`config.mk`:
```
export PLATFORM = asap7
export DESIGN_NAME = acc_access_ctrl
export DESIGN_NICKNAME = d
export VERILOG_FILES = /design/src/rtl/acc_access_ctrl.sv
export SDC_FILE = /design/constraint.sdc
export NUM_CORES = 1
export LEC_CHECK = 0
export ABC_CLOCK_PERIOD_IN_PS = 635
export BUFFER_PORTS_ARGS = -buffer_cell BUFx2_ASAP7_75t_R
export CAP_MARGIN = 20
export CORE_MARGIN = 0.75
export CORE_UTILIZATION = 45
export CORNER = TC
export DETAILED_ROUTE_END_ITERATION = 7
export GPL_TIMING_DRIVEN = 0
export PLACE_DENSITY = 0.68
export SLEW_MARGIN = 30
export SYNTH_ARGS = -nofsm -noshare
export SYNTH_HDL_FRONTEND = slang
export SYNTH_SLANG_ARGS = --single-unit
```
`constraint.sdc`:
```
# times in ps, capacitances in fF
create_clock -name clk -period 635 [get_ports clk]
set_clock_uncertainty 15 [all_clocks]
set_input_delay 95.25 -clock clk [delete_from_list [all_inputs] [get_ports clk]]
set_output_delay 95.25 -clock clk [all_outputs]
set_load 2 [all_outputs]
```
`src/rtl/acc_access_ctrl.sv`:
```
// acc_access_ctrl: request/response front end for a 4-entry 8-bit accumulator
// register file. It handles READ, WRITE, ADD (read-modify-write) and CLEAR.
// All outputs are registered; each one is loaded for the state being entered.
//
// state | meaning
// IDLE  | reqReady=1, waiting for a request
// RD    | rfAddress driven, rfOutData captured into holdReg
// WR    | one-cycle write strobe with computed write data
// RESP  | rspValid=1, waiting for rspReady
module acc_access_ctrl #(
  parameter int ADDR_W = 13,
  parameter int IDX_W  = 2
) (
  input  logic              clk,
  input  logic              rst,
  input  logic              reqValid,
  output logic              reqReady,
  input  logic [1:0]        reqOp,
  input  logic [IDX_W-1:0]  reqIdx,
  input  logic [7:0]        reqData,
  output logic              rspValid,
  input  logic              rspReady,
  output logic [7:0]        rspData,
  output logic              rspCarry,
  output logic [ADDR_W-1:0] rfAddress,
  output logic [7:0]        rfInData,
  output logic              rfWriteEn,
  input  logic [7:0]        rfOutData
);

  localparam logic [1:0] OP_READ  = 2'b00;
  localparam logic [1:0] OP_WRITE = 2'b01;
  localparam logic [1:0] OP_ADD   = 2'b10;
  localparam logic [1:0] OP_CLEAR = 2'b11;

  typedef enum logic [1:0] {
    IDLE = 2'd0,
    RD   = 2'd1,
    WR   = 2'd2,
    RESP = 2'd3
  } state_t;

  state_t     state;
  logic [1:0] opReg;
  logic [7:0] dataReg;
  logic [7:0] holdReg;
  logic       carryReg;

  // The ADD sum is taken from rfOutData directly on the RD->WR edge, which is
  // the same value holdReg captures on that edge.
  logic [8:0] addSum;
  assign addSum = {1'b0, rfOutData} + {1'b0, dataReg};

  // Sequencer: state, latched request and all registered outputs.
  always_ff @(posedge clk or negedge rst) begin
    if (!rst) begin
      state     <= IDLE;
      opReg     <= OP_READ;
      dataReg   <= 8'h00;
      holdReg   <= 8'h00;
      carryReg  <= 1'b0;
      reqReady  <= 1'b1;
      rspValid  <= 1'b0;
      rspData   <= 8'h00;
      rspCarry  <= 1'b0;
      rfAddress <= '0;
      rfInData  <= 8'h00;
      rfWriteEn <= 1'b0;
    end else begin
      case (state)
        IDLE: begin
          if (reqValid) begin
            opReg     <= reqOp;
            dataReg   <= reqData;
            reqReady  <= 1'b0;
            rfAddress <= {{(ADDR_W-IDX_W){1'b0}}, reqIdx};
            if (reqOp == OP_READ || reqOp == OP_ADD) begin
              state <= RD;
            end else begin
              state     <= WR;
              rfWriteEn <= 1'b1;
              rfInData  <= (reqOp == OP_WRITE) ? reqData : 8'h00;
            end
          end
        end
        RD: begin
          holdReg <= rfOutData;
          if (opReg == OP_ADD) begin
            state     <= WR;
            rfWriteEn <= 1'b1;
            rfInData  <= addSum[7:0];
            carryReg  <= addSum[8];
          end else begin
            state    <= RESP;
            rspValid <= 1'b1;
            rspData  <= rfOutData;
            rspCarry <= 1'b0;
          end
        end
        WR: begin
          state     <= RESP;
          rfWriteEn <= 1'b0;
          rfInData  <= 8'h00;
          rspValid  <= 1'b1;
          rspData   <= rfInData;
          rspCarry  <= (opReg == OP_ADD) ? carryReg : 1'b0;
        end
        RESP: begin
          if (rspReady) begin
            state     <= IDLE;
            rspValid  <= 1'b0;
            reqReady  <= 1'b1;
            rfAddress <= '0;
          end
        end
        default: begin
          state <= IDLE;
        end
      endcase
    end
  end

endmodule
```
; Word level (Yosys, flattened, before mapping)
; Index checks and enable logic that the tools add are counted.
[word_totals]
input_bits = 24
elab_cells = 65
reg_bits = 46
output_inout_bits = 33
[classes]
n_addsub = 1
n_mux = 28
reduce_logical = 14
n_eq_ne = 11
[op_table]
columns = op, n
row1 = $mux 8, 5
row2 = $mux 13, 2
row3 = $pmux 13 s2, 1
row4 = $pmux 8 s3, 1
row5 = $pmux 8 s2, 1
row6 = $mux 1, 10
row7 = $ne 2x2->1 const B, 5
row8 = $add 8x8->9, 1
row9 = $eq 2x2->1 const B, 4
row10 = $pmux 2 s4, 1
row11 = $reduce_and 2->1, 4
row12 = $mux 2, 3
row13 = $pmux 1 s3, 2
row14 = $reduce_and 3->1, 2
row15 = $reduce_bool 3->1, 2
row16 = $eq 2x1->1 const B, 2
row17 = $logic_not 2->1, 2
row18 = $pmux 1 s2, 2
row19 = $reduce_and 4->1, 1
row20 = $reduce_bool 2->1, 2
row21 = $logic_or 1x1->1, 1

; Depth between registers and ports, before layout
; Gate-level depths: netlist (run 1).
[logic_depth]
word_depth = 5
depth_mapped = 9

; Worst setup path after synthesis (run 1)
; Ideal clock, no wire load.
[synth_path]
kind = input port to flip-flop
from = input port rfOutData[0]
to = register rfInData[4]
slack_ps = 319.9
path_stages = 8
path_buffers = 0
required_time_ps = 595.8
arrival_ps = 275.9
setup_time_ps = 24.2
cell_sequence = AND2x2 > FAx1 > INVx1 > MAJx2 > MAJx2 > XNOR2x2 > OA21x2 > AOI21x1
[synth_via]
elab_chain_cells = 3
[synth_rtl]
columns = element, line
row1 = from (decl), 28  ; input logic [7:0] rfOutData
row2 = $add 8x8->9, 52  ; assign addSum = {1'b0, rfOutData} + {1'b0, dataReg};
row3 = $mux 8, 88  ; if (opReg == OP_ADD) begin
row4 = $pmux 8 s3, 70  ; case (state)
row5 = to (signal assigned), 82  ; rfInData <= (reqOp == OP_WRITE) ? reqData : 8'h00;
row6 = to (signal assigned), 91  ; rfInData <= addSum[7:0];
row7 = to (decl), 26  ; output logic [7:0] rfInData,
; Every way passes these cells. The select of a mux whose other input is x is not followed.
; A chain may end at the register's enable or synchronous reset.

; Worst setup path after layout (run 1)
[layout_path]
from = register dataReg[0]
to = register carryReg
[layout_via]
elab_chain_cells = 1
[layout_rtl]
columns = element, line
row1 = from (decl), 45  ; logic [7:0] dataReg;
row2 = from (signal assigned), 74  ; dataReg <= reqData;
row3 = $add 8x8->9, 52
row4 = to (signal assigned), 92  ; carryReg <= addSum[8];
row5 = to (decl), 47  ; logic carryReg;
; Every way passes these cells.

==> flow_metrics.tcl, run 1 <==
set metrics [dict create \
    drc 0 \
    core_area_um2 71.0 \
    cpLargestDelayFamily "adder cells" \
    cp_max_fo 3 \
    place_ws_ps 289 \
    post_cts.repair.setup_buffers 0 \
    critPathCaptureType "flip-flop" \
    final_cell_mix "67 x BUFx2, 42 x INVx1, 35 x DFFASRHQNx1, 35 x TIEHIx1, 28 x AO21x1" \
    cpPeakStageDelay_ps 73 \
    first_pass_iters 5 \
    seqPwrFrac 0.320 \
    wl_m2_um 251 \
    rows 31 \
    final_common_cell "BUFx2" \
    cts_hold_buf 0 \
    drt_iter0_drc 49 \
    fin_crit_sh 0.501 \
    hold_viol 0 \
    die_y_um 10.0 \
    wl_per_cell_um 1.57 \
    grt_pass1_wl_um 1000 \
    grt_max_degree 36 \
    netlist.area_leader.share 0.408 \
    placedCellCount 392 \
    drive_gt1_frac 0.399 \
    fin_area_um2 40.3 \
    grt-ovfl-total 0 \
    period_needed_ps 318 \
    cts_buffer_depth 2 \
    clock.fmax_mhz 3140 \
    drv_cap 0 \
    n_fill_cell 454 \
    swShare 0.402 \
    worstSetupPathType "flip-flop to flip-flop" \
    synth_area_leaders "DFFASRHQNx1 41%, AO21x1 7.5%, INVx1 5.6%" \
    wl_m4_um 55 \
    worstPathCellList "INVx1, AND2x2, FAx1, INVx1, MAJx2, AO221x1, AND2x2, MAJx2, OA22x2" \
    gr-usage-all-layers 0.0803 \
    post_cts_resize_count 0 \
    critical_path.startpoint_type "flip-flop" \
    synth_area_per_cell_um2 0.135 \
    arrival_ps 353 \
    nets 362 \
    clk_latency_ps 52 \
    relSlewSlack 0.459 \
    dpl-instance-area_um2 39.5 \
    async_reset_ff_frac 1.00 \
    clkPwrFrac 0.097 \
    die-area_um2 100 \
    tritoncts "built" \
    drt_wl_total_um 627 \
    worstPathRequired_ps 670 \
    clkTransAtPathRegs_ps 33 \
    finalSetupViolCount 0 \
    power_density_nw_per_um2 10600 \
    antenna_left 0 \
    hold_path_class "flip-flop to flip-flop" \
    grt_pass1_vias 2163 \
    cts_num_sinks 35 \
    die_w_um 10.0 \
    status "finished, final reports clean" \
    synth_cell_types 37 \
    switchingPower_w 0.000172 \
    crit_slowest_cell "DFFASRHQNx1" \
    cts_root_buf "BUFx2" \
    vdd_drop_max_mv 2.13 \
    final_cells 400 \
    maxSlewViolCount 0 \
    yosysTopAreaCell "DFFASRHQNx1" \
    ys_warn_count 1 \
    p_int_w 0.000256 \
    initial_core_util 0.458 \
    place.gp.congestion 0.550 \
    routed_via_density 6.03 \
    path_buf_inv 2 \
    dr_wl_m3_um 288 \
    comb_power_share 0.583 \
    syn_inst 241 \
    detailed_place_hpwl_um 492 \
    hold_slack_ps 40.6 \
    num_vias 2413 \
    rsz0062_at_grt "false" \
    htree_levels 2 \
    cts_made_buffers 5 \
    synth_ff_type "DFFASRHQNx1" \
    seq_area_frac_synth 0.408 \
    io_buffers 45 \
    diodes 0 \
    worst_pin_slew_ps 173 \
    tns_ps 0 \
    yosys_register_bits 35 \
    leakagePower_nw 26.9 \
    worst_slack_ps 317 \
    synth_area_um2 32.5 \
    syn2layout_area_growth_pct 24.0 \
    boundaryPins 57 \
]
[power groups by stage]
| stage | clock network (W) | logic, W | registers [W] |
|---|---|---|---|
| 3_5_place_dp | 0 | 0.000249 | 0.000139 |
| 3_3_place_gp | 0 | 0.000248 | 0.000139 |
| 4_1_cts | 0.0000422 | 0.000250 | 0.000137 |
| 5_1_grt | 0.0000439 | 0.000262 | 0.000139 |
| 2_1_floorplan | 0 | 0.000205 | 0.000136 |
| 6_report | 0.0000416 | 0.000249 | 0.000137 |
[state kept, by name (all words and copies together) (netlist names)]
signal / count
opReg: 2
carryReg: 1
rspValid: 1
reqReady: 1
state: 2
rfInData: 8
dataReg: 8
rspData: 8
rfWriteEn: 1
rfAddress: 2
rspCarry: 1
[per-stage QoR]
| step | util | power, W |
|---|---|---|
| after floorplan | - | 0.000341 |
| after global placement | 0.557 | 0.000387 |
| after detailed placement | 0.557 | 0.000389 |
| after CTS | 0.568 | 0.000429 |
| after global routing | 0.568 | 0.000445 |
| final | 0.568 | 0.000428 |
[per-layer routing]
| layer | track usage | vias up | part of all wire |
|---|---|---|---|
| M1 | - | 930 | - |
| M2 | 0.193 | 1283 | 0.40 |
| M3 | 0.149 | 163 | 0.46 |
| M4 | 0.0226 | 37 | 0.088 |
| M5 | 0.0296 | 0 | 0.051 |
| M6 | 0 | 0 | 0 |
| M7 | 0 | - | 0 |
[synthesized netlist by cell type, types with 2 or more instances]
| library cell | instances |
|---|---|
| OR2x2 | 4 |
| BUFx2 | 16 |
| XNOR2x2 | 7 |
| MAJx2 | 5 |
| DFFASRHQNx1 | 35 |
| OR3x1 | 2 |
| AO221x1 | 4 |
| AO32x1 | 5 |
| AO22x1 | 2 |
| XNOR2x1 | 3 |
| NOR2x1 | 2 |
| AND2x2 | 15 |
| NAND2x1 | 13 |
| OA211x2 | 12 |
| INVx2 | 2 |
| AO21x1 | 28 |
| XOR2x2 | 2 |
| BUFx6f | 3 |
| AND4x2 | 2 |
| INVx1 | 42 |
| AOI21x1 | 14 |
| OA21x2 | 8 |
[logic make-up (layout without fill, tap and decap cells)]
group           after synthesis  in the layout  share of synthesized area
flops                        35             35                      0.408
simple gates                 42             42                      0.119
fa+ha+maj                     6              6                     0.0264
xor+xnor                     12             12                     0.0605
buf+inv                      64            117                      0.112
other cells                   2             46                    0.00269
compound gates               80             80                      0.272
[final timing paths]
path                             from    endpoint  slack (ps)  depth (start not counted)
hold / removal             rspData[5]  rspData[5]          41                          1
setup / recovery           dataReg[0]    carryReg         317                          9
min in group asynchronous         rst    rspCarry          45                          1
hold reg to reg            rspData[5]  rspData[5]          41                          1
setup reg to reg           dataReg[0]    carryReg         317                          9
max in group asynchronous         rst    reqReady         469                          1
[worst register-to-register path, stage by stage, from the launching register on]
cell and delay [ps]:
DFFASRHQNx1 73, INVx1 17, AND2x2 25, FAx1 29, INVx1 17, MAJx2 32
AO221x1 30, AND2x2 25, MAJx2 29, OA22x2 25
[layout make-up]
| type | count | area [um^2] | share of cell area |
|---|---|---|---|
| flip-flops and latches | 35 | 13.3 | 0.329 |
| clock buffers | 8 | 0.787 | 0.0195 |
| inverters | 45 | 2.03 | 0.0503 |
| well taps | 62 | 1.81 | 0.0448 |
| tie cells | 46 | 2.01 | 0.0499 |
| plain buffers | 19 | 1.60 | 0.0398 |
| multi-input cells | 140 | 15.5 | 0.385 |
| repair buffers | 45 | 3.28 | 0.0813 |
No activity file was read; power rests on OpenSTA's default activity.
==> run 2, diff against run 1 <==
Settings changed: ABC_CLOCK_PERIOD_IN_PS 635 to 270, PLACE_DENSITY 0.68 to 0.71.
Clock period 635 ps to 270 ps, I/O delays scaled along.
==> flow_metrics.tcl, run 2 (synthesized netlist as in run 1, its figures left out) <==
set metrics [dict create \
    vdd_drop_max_mv 5.41 \
    rows 31 \
    fin_crit_sh 1.09 \
    worstPathRequired_ps 304 \
    arrival_ps 329 \
    diodes 0 \
    clkTransAtPathRegs_ps 32 \
    wl_m4_um 70 \
    dpl-instance-area_um2 39.5 \
    crit_slowest_cell "DFFASRHQNx1" \
    power_density_nw_per_um2 25200 \
    hold_viol 0 \
    critical_path.startpoint_type "flip-flop" \
    wl_per_cell_um 1.53 \
    relSlewSlack 0.511 \
    worstSetupPathType "flip-flop to flip-flop" \
    die_w_um 10.0 \
    dr_wl_m3_um 316 \
    routed_via_density 5.93 \
    clk_latency_ps 52 \
    gr-usage-all-layers 0.0817 \
    num_vias 2480 \
    largestRegisters "dataReg: 8 flops, rfInData: 8 flops, rspData: 8 flops" \
    rsz0062_at_grt "true" \
    period_needed_ps 295 \
    detailed_place_hpwl_um 490 \
    hold_start "rspReady" \
    crit_start "dataReg[0]" \
    cpPeakStageDelay_ps 66 \
    grt_pass1_wl_um 1040 \
    io_buffers 45 \
    worstPathCellList "INVx1, AND2x2, FAx1, INVx1, MAJx2, AO221x1, AND2x4, MAJx2, OA22x2" \
    clock.fmax_mhz 3390 \
    grt-ovfl-total 0 \
    cts_num_sinks 35 \
    fin_area_um2 42.1 \
    cp_max_fo 2 \
    die_y_um 10.0 \
    drv_cap 0 \
    drt_wl_total_um 640 \
    utilization 0.594 \
    timing.rr.start "dataReg[0]" \
    worst_pin_slew_ps 156 \
    critPathCaptureType "flip-flop" \
    leakagePower_nw 29.4 \
    drc 0 \
    initial_core_util 0.458 \
    finalSetupViolCount 6 \
    final_common_cell "BUFx2" \
    maxSlewViolCount 0 \
    worst_slack_ps -25.0 \
    highest_layer "M5" \
    drive_gt1_frac 0.435 \
    status "complete, but fails checks" \
    violations "setup timing" \
    cts_root_buf "BUFx2" \
    grt_max_degree 36 \
    place.gp.congestion 0.537 \
    htree_levels 2 \
    tritoncts "built" \
    drt_iter0_drc 32 \
    grt_pass1_vias 2345 \
    core_area_um2 71.0 \
    cts_buffer_depth 2 \
    n_fill_cell 438 \
    die-area_um2 100 \
    syn2layout_area_growth_pct 29.5 \
    hold_path_class "input pin to flip-flop" \
    boundaryPins 57 \
    nets 380 \
    antenna_left 0 \
    final_cell_mix "70 x BUFx2, 42 x INVx1, 35 x DFFASRHQNx1, 35 x TIEHIx1, 27 x AO21x1" \
    first_pass_iters 4 \
    wl_m2_um 230 \
    cts_made_buffers 5 \
]
## run 2: final timing paths
kind / slack, ps / end / cells after the start
setup / recovery: -25 / carryReg / 9
hold / removal: 2 / reqReady / 3
setup reg to reg: -25 / carryReg / 9
hold reg to reg: 41 / rspData[4] / 1
max in group asynchronous: 156 / reqReady / 2
min in group asynchronous: 13 / rfWriteEn / 2
## run 2: worst max-delay path, delay by kind of cell (launching register included)
kind	cells	cell delay [ps]
AOI/OAI and AO/OA	2	56
adders and majority gates	3	82
and+or+nand+nor	2	45
DFF	1	66
buffers and inverters	2	27
## run 2: routing by layer
metal / track usage / up-vias
M7: 0 / -
M6: 0 / 0
M5: 0.0227 / 0
M4: 0.0243 / 37
M3: 0.160 / 157
M2: 0.191 / 1321
M1: - / 965
## run 2: area by class of cell
class | instances | area, um^2 | share of cell area
multi-input cells | 140 | 15.7 | 0.372
flip-flops and latches | 35 | 13.3 | 0.315
repair buffers | 63 | 4.91 | 0.117
inverters | 45 | 2.06 | 0.0488
tie cells | 46 | 2.01 | 0.0478
well taps | 62 | 1.81 | 0.0429
plain buffers | 19 | 1.62 | 0.0384
clock buffers | 8 | 0.787 | 0.0187
## run 2: power by group
| part | total, W | internal (W) | switching (W) |
|---|---|---|---|
| Combinational | 0.000648 | 0.000339 | 0.000309 |
| Clock | 0.0000965 | 0.0000471 | 0.0000494 |
| Sequential | 0.000317 | 0.000258 | 0.0000588 |
| Total | 0.00106 | 0.000644 | 0.000417 |
## run 2: timing repair
item / 4_1_cts / 5_1_grt
resized for setup: 1 / 5
setup endpoints to repair: 18 / 11
setup buffers: 10 / 5
hold buffers: 4 / 0
endpoints found under the hold margin: 8 / 0
pin swaps: 8 / 10
## run 2: through the flow
stage | total power (W) | setup TNS (ps) | cells | hold slack [ps] | setup slack [ps]
5_1_grt | 0.00111 | -168 | 418 | 1.04 | -38.1
4_1_cts | 0.00105 | -110 | 414 | 1.98 | -29.5
6_report | 0.00106 | -100 | 418 | 2.06 | -25.0
3_5_place_dp | 0.000915 | -457 | 392 | 43.3 | -38.6
2_1_floorplan | 0.000802 | -105 | 285 | -1.17 | -28.7
3_3_place_gp | 0.000908 | -431 | 392 | 43.0 | -39.8
==> run 3, diff against run 2 <==
Settings changed: ABC_CLOCK_PERIOD_IN_PS 270 to 259, CTS_BUF_LIST from default to BUFx4_ASAP7_75t_R BUFx8_ASAP7_75t_R.
Clock period 270 ps to 259 ps, I/O delays scaled along.
==> flow_metrics.tcl, run 3 (synthesized netlist as in run 1, its figures left out) <==
set metrics [dict create \
    status "complete, but fails checks" \
    violations "setup timing" \
    routed_via_density 5.90 \
    drt_wl_total_um 656 \
    path_buf_inv 2 \
    relSlewSlack 0.510 \
    critical_path.startpoint_type "flip-flop" \
    seqPwrFrac 0.285 \
    place.gp.congestion 0.537 \
    num_vias 2519 \
    worst_r2r_endpoint "carryReg" \
    worstSetupPathType "flip-flop to flip-flop" \
    worstPathCellList "INVx1, AND2x2, FAx1, INVx1, MAJx2, AO221x1, AND2x4, MAJx2, OA22x2" \
    finalSetupViolCount 8 \
    cpLargestDelayFamily "adder cells" \
    cts_buffer_depth 2 \
    worst_pin_slew_ps 157 \
    leakagePower_nw 31.2 \
    clock.fmax_mhz 3410 \
    worstPathRequired_ps 295 \
    grt_pass1_vias 2308 \
    cts_root_buf "BUFx4" \
    swShare 0.382 \
    fin_area_um2 43.3 \
    comb_power_share 0.613 \
    tritoncts "built" \
    htree_levels 2 \
    period_needed_ps 293 \
    rsz0062_at_grt "true" \
    drv_cap 0 \
    hold_start "reqValid" \
    final_cell_mix "63 x BUFx2, 42 x INVx1, 35 x DFFASRHQNx1, 35 x TIEHIx1, 27 x AO21x1" \
    dpl-instance-area_um2 39.7 \
    boundaryPins 57 \
    hold_path_class "input pin to flip-flop" \
    diodes 0 \
    min_to "reqReady" \
    detailed_place_hpwl_um 491 \
    timing.rr.start "dataReg[0]" \
    die_w_um 10.0 \
    maxSlewViolCount 0 \
    drc 0 \
    switchingPower_w 0.000444 \
    wl_per_cell_um 1.54 \
    fin_crit_sh 1.13 \
    grt_pass1_wl_um 1060 \
    first_pass_iters 3 \
    core_area_um2 71.0 \
    antenna_left 0 \
    worst_slack_ps -34.2 \
    clkTransAtPathRegs_ps 21 \
    initial_core_util 0.458 \
    crit_slowest_cell "DFFASRHQNx1" \
    vdd_drop_max_mv 5.80 \
    power_density_nw_per_um2 26800 \
    power_w 0.00116 \
    clkPwrFrac 0.102 \
    grt_max_degree 36 \
    rows 31 \
    min_path_cells 3 \
    gr-usage-all-layers 0.0832 \
    grt-ovfl-total 0 \
    cts_made_buffers 5 \
    cpPeakStageDelay_ps 63 \
    final_common_cell "BUFx2" \
    critPathCaptureType "flip-flop" \
    cts_num_sinks 35 \
    die_y_um 10.0 \
    hold_viol 0 \
    io_buffers 45 \
    arrival_ps 329 \
    clk_latency_ps 55 \
    nets 389 \
    reg2reg_depth 9 \
    cp_max_fo 2 \
    ff2ff_setup_slack_ps -34 \
    die-area_um2 100 \
    syn2layout_area_growth_pct 33.3 \
    drt_iter0_drc 35 \
    largestRegisters "dataReg: 8 flops, rfInData: 8 flops, rspData: 8 flops" \
    p_int_w 0.000719 \
    drive_gt1_frac 0.452 \
    n_fill_cell 442 \
]
run 3: cell types whose count changed in the layout (fill, tap and decap cells not counted):
cell     delta
BUFx2       -7
AND2x4      +2
NAND2x1     -1
BUFx4       +6
BUFx3       +9
NAND2x2     +1
BUFx6f      +1
AND2x2      -2
run 3: worst max-delay path by stage:
stage | endpoint | from | depth (start not counted) | slack (ps)
after global routing | carryReg | dataReg[0] | 9 | -44
after floorplan | rfInData[4] | dataReg[0] | 9 | -40
after global placement | rfInData[6] | state[0] | 6 | -52
final | carryReg | dataReg[0] | 9 | -34
after detailed placement | rfInData[6] | state[0] | 6 | -52
after CTS | carryReg | dataReg[0] | 9 | -40
run 3: layout make-up:
cell class | count | area, um^2 | area share
buffer | 18 | 1.56 | 0.0360
tie | 46 | 2.01 | 0.0464
tap | 62 | 1.81 | 0.0417
clock buffer | 8 | 0.962 | 0.0222
inverter | 45 | 2.06 | 0.0474
sequential | 35 | 13.3 | 0.306
multi-input combinational | 140 | 15.8 | 0.366
timing repair buffer | 73 | 5.83 | 0.135
run 3: through the flow:
| stage | setup WS (ps) | std cells | hold slack (ps) | TNS (ps) | utilization |
|---|---|---|---|---|---|
| after floorplan | -39.7 | 285 | -2.82 | -222 | - |
| after global placement | -52.2 | 392 | 43.0 | -551 | 0.559 |
| after detailed placement | -52.0 | 392 | 43.4 | -546 | 0.559 |
| after CTS | -39.6 | 419 | 0.902 | -164 | 0.597 |
| after global routing | -44.0 | 427 | 2.96 | -217 | 0.611 |
| final | -34.2 | 427 | 3.94 | -156 | 0.611 |
run 3: worst register-to-register path: stages (launching register included):
cell         delay, ps
DFFASRHQNx1         63
INVx1               13
AND2x2              24
FAx1                26
INVx1               14
MAJx2               30
AO221x1             31
AND2x4              21
MAJx2               27
OA22x2              25
run 3: repair_timing:
item	4_1_cts	5_1_grt
cloned	0	0
pin swaps	12	8
setup buffers	16	7
gates resized for setup	1	9
endpoints found under the setup margin	18	21
hold endpoints to repair	37	1
hold buffers	4	1
run 3: metal layers:
| layer | share of wire | vias up | global-route usage | wire length (um) |
|---|---|---|---|---|
| M5 | 0.047 | 0 | 0.0322 | 31 |
| M1 | - | 986 | - | - |
| M2 | 0.38 | 1346 | 0.199 | 246 |
| M4 | 0.10 | 37 | 0.0197 | 67 |
| M3 | 0.47 | 150 | 0.157 | 310 |
| M7 | 0 | - | 0 | 0 |
| M6 | 0 | 0 | 0 | 0 |
run 3: power groups by stage:
stage | Sequential [W] | Clock, W | Combinational [W]
final | 0.000331 | 0.000119 | 0.000713
after global routing | 0.000337 | 0.000124 | 0.000747
after detailed placement | 0.000342 | 0 | 0.000618
after CTS | 0.000332 | 0.000121 | 0.000679
after floorplan | 0.000332 | 0 | 0.000510
after global placement | 0.000341 | 0 | 0.000612
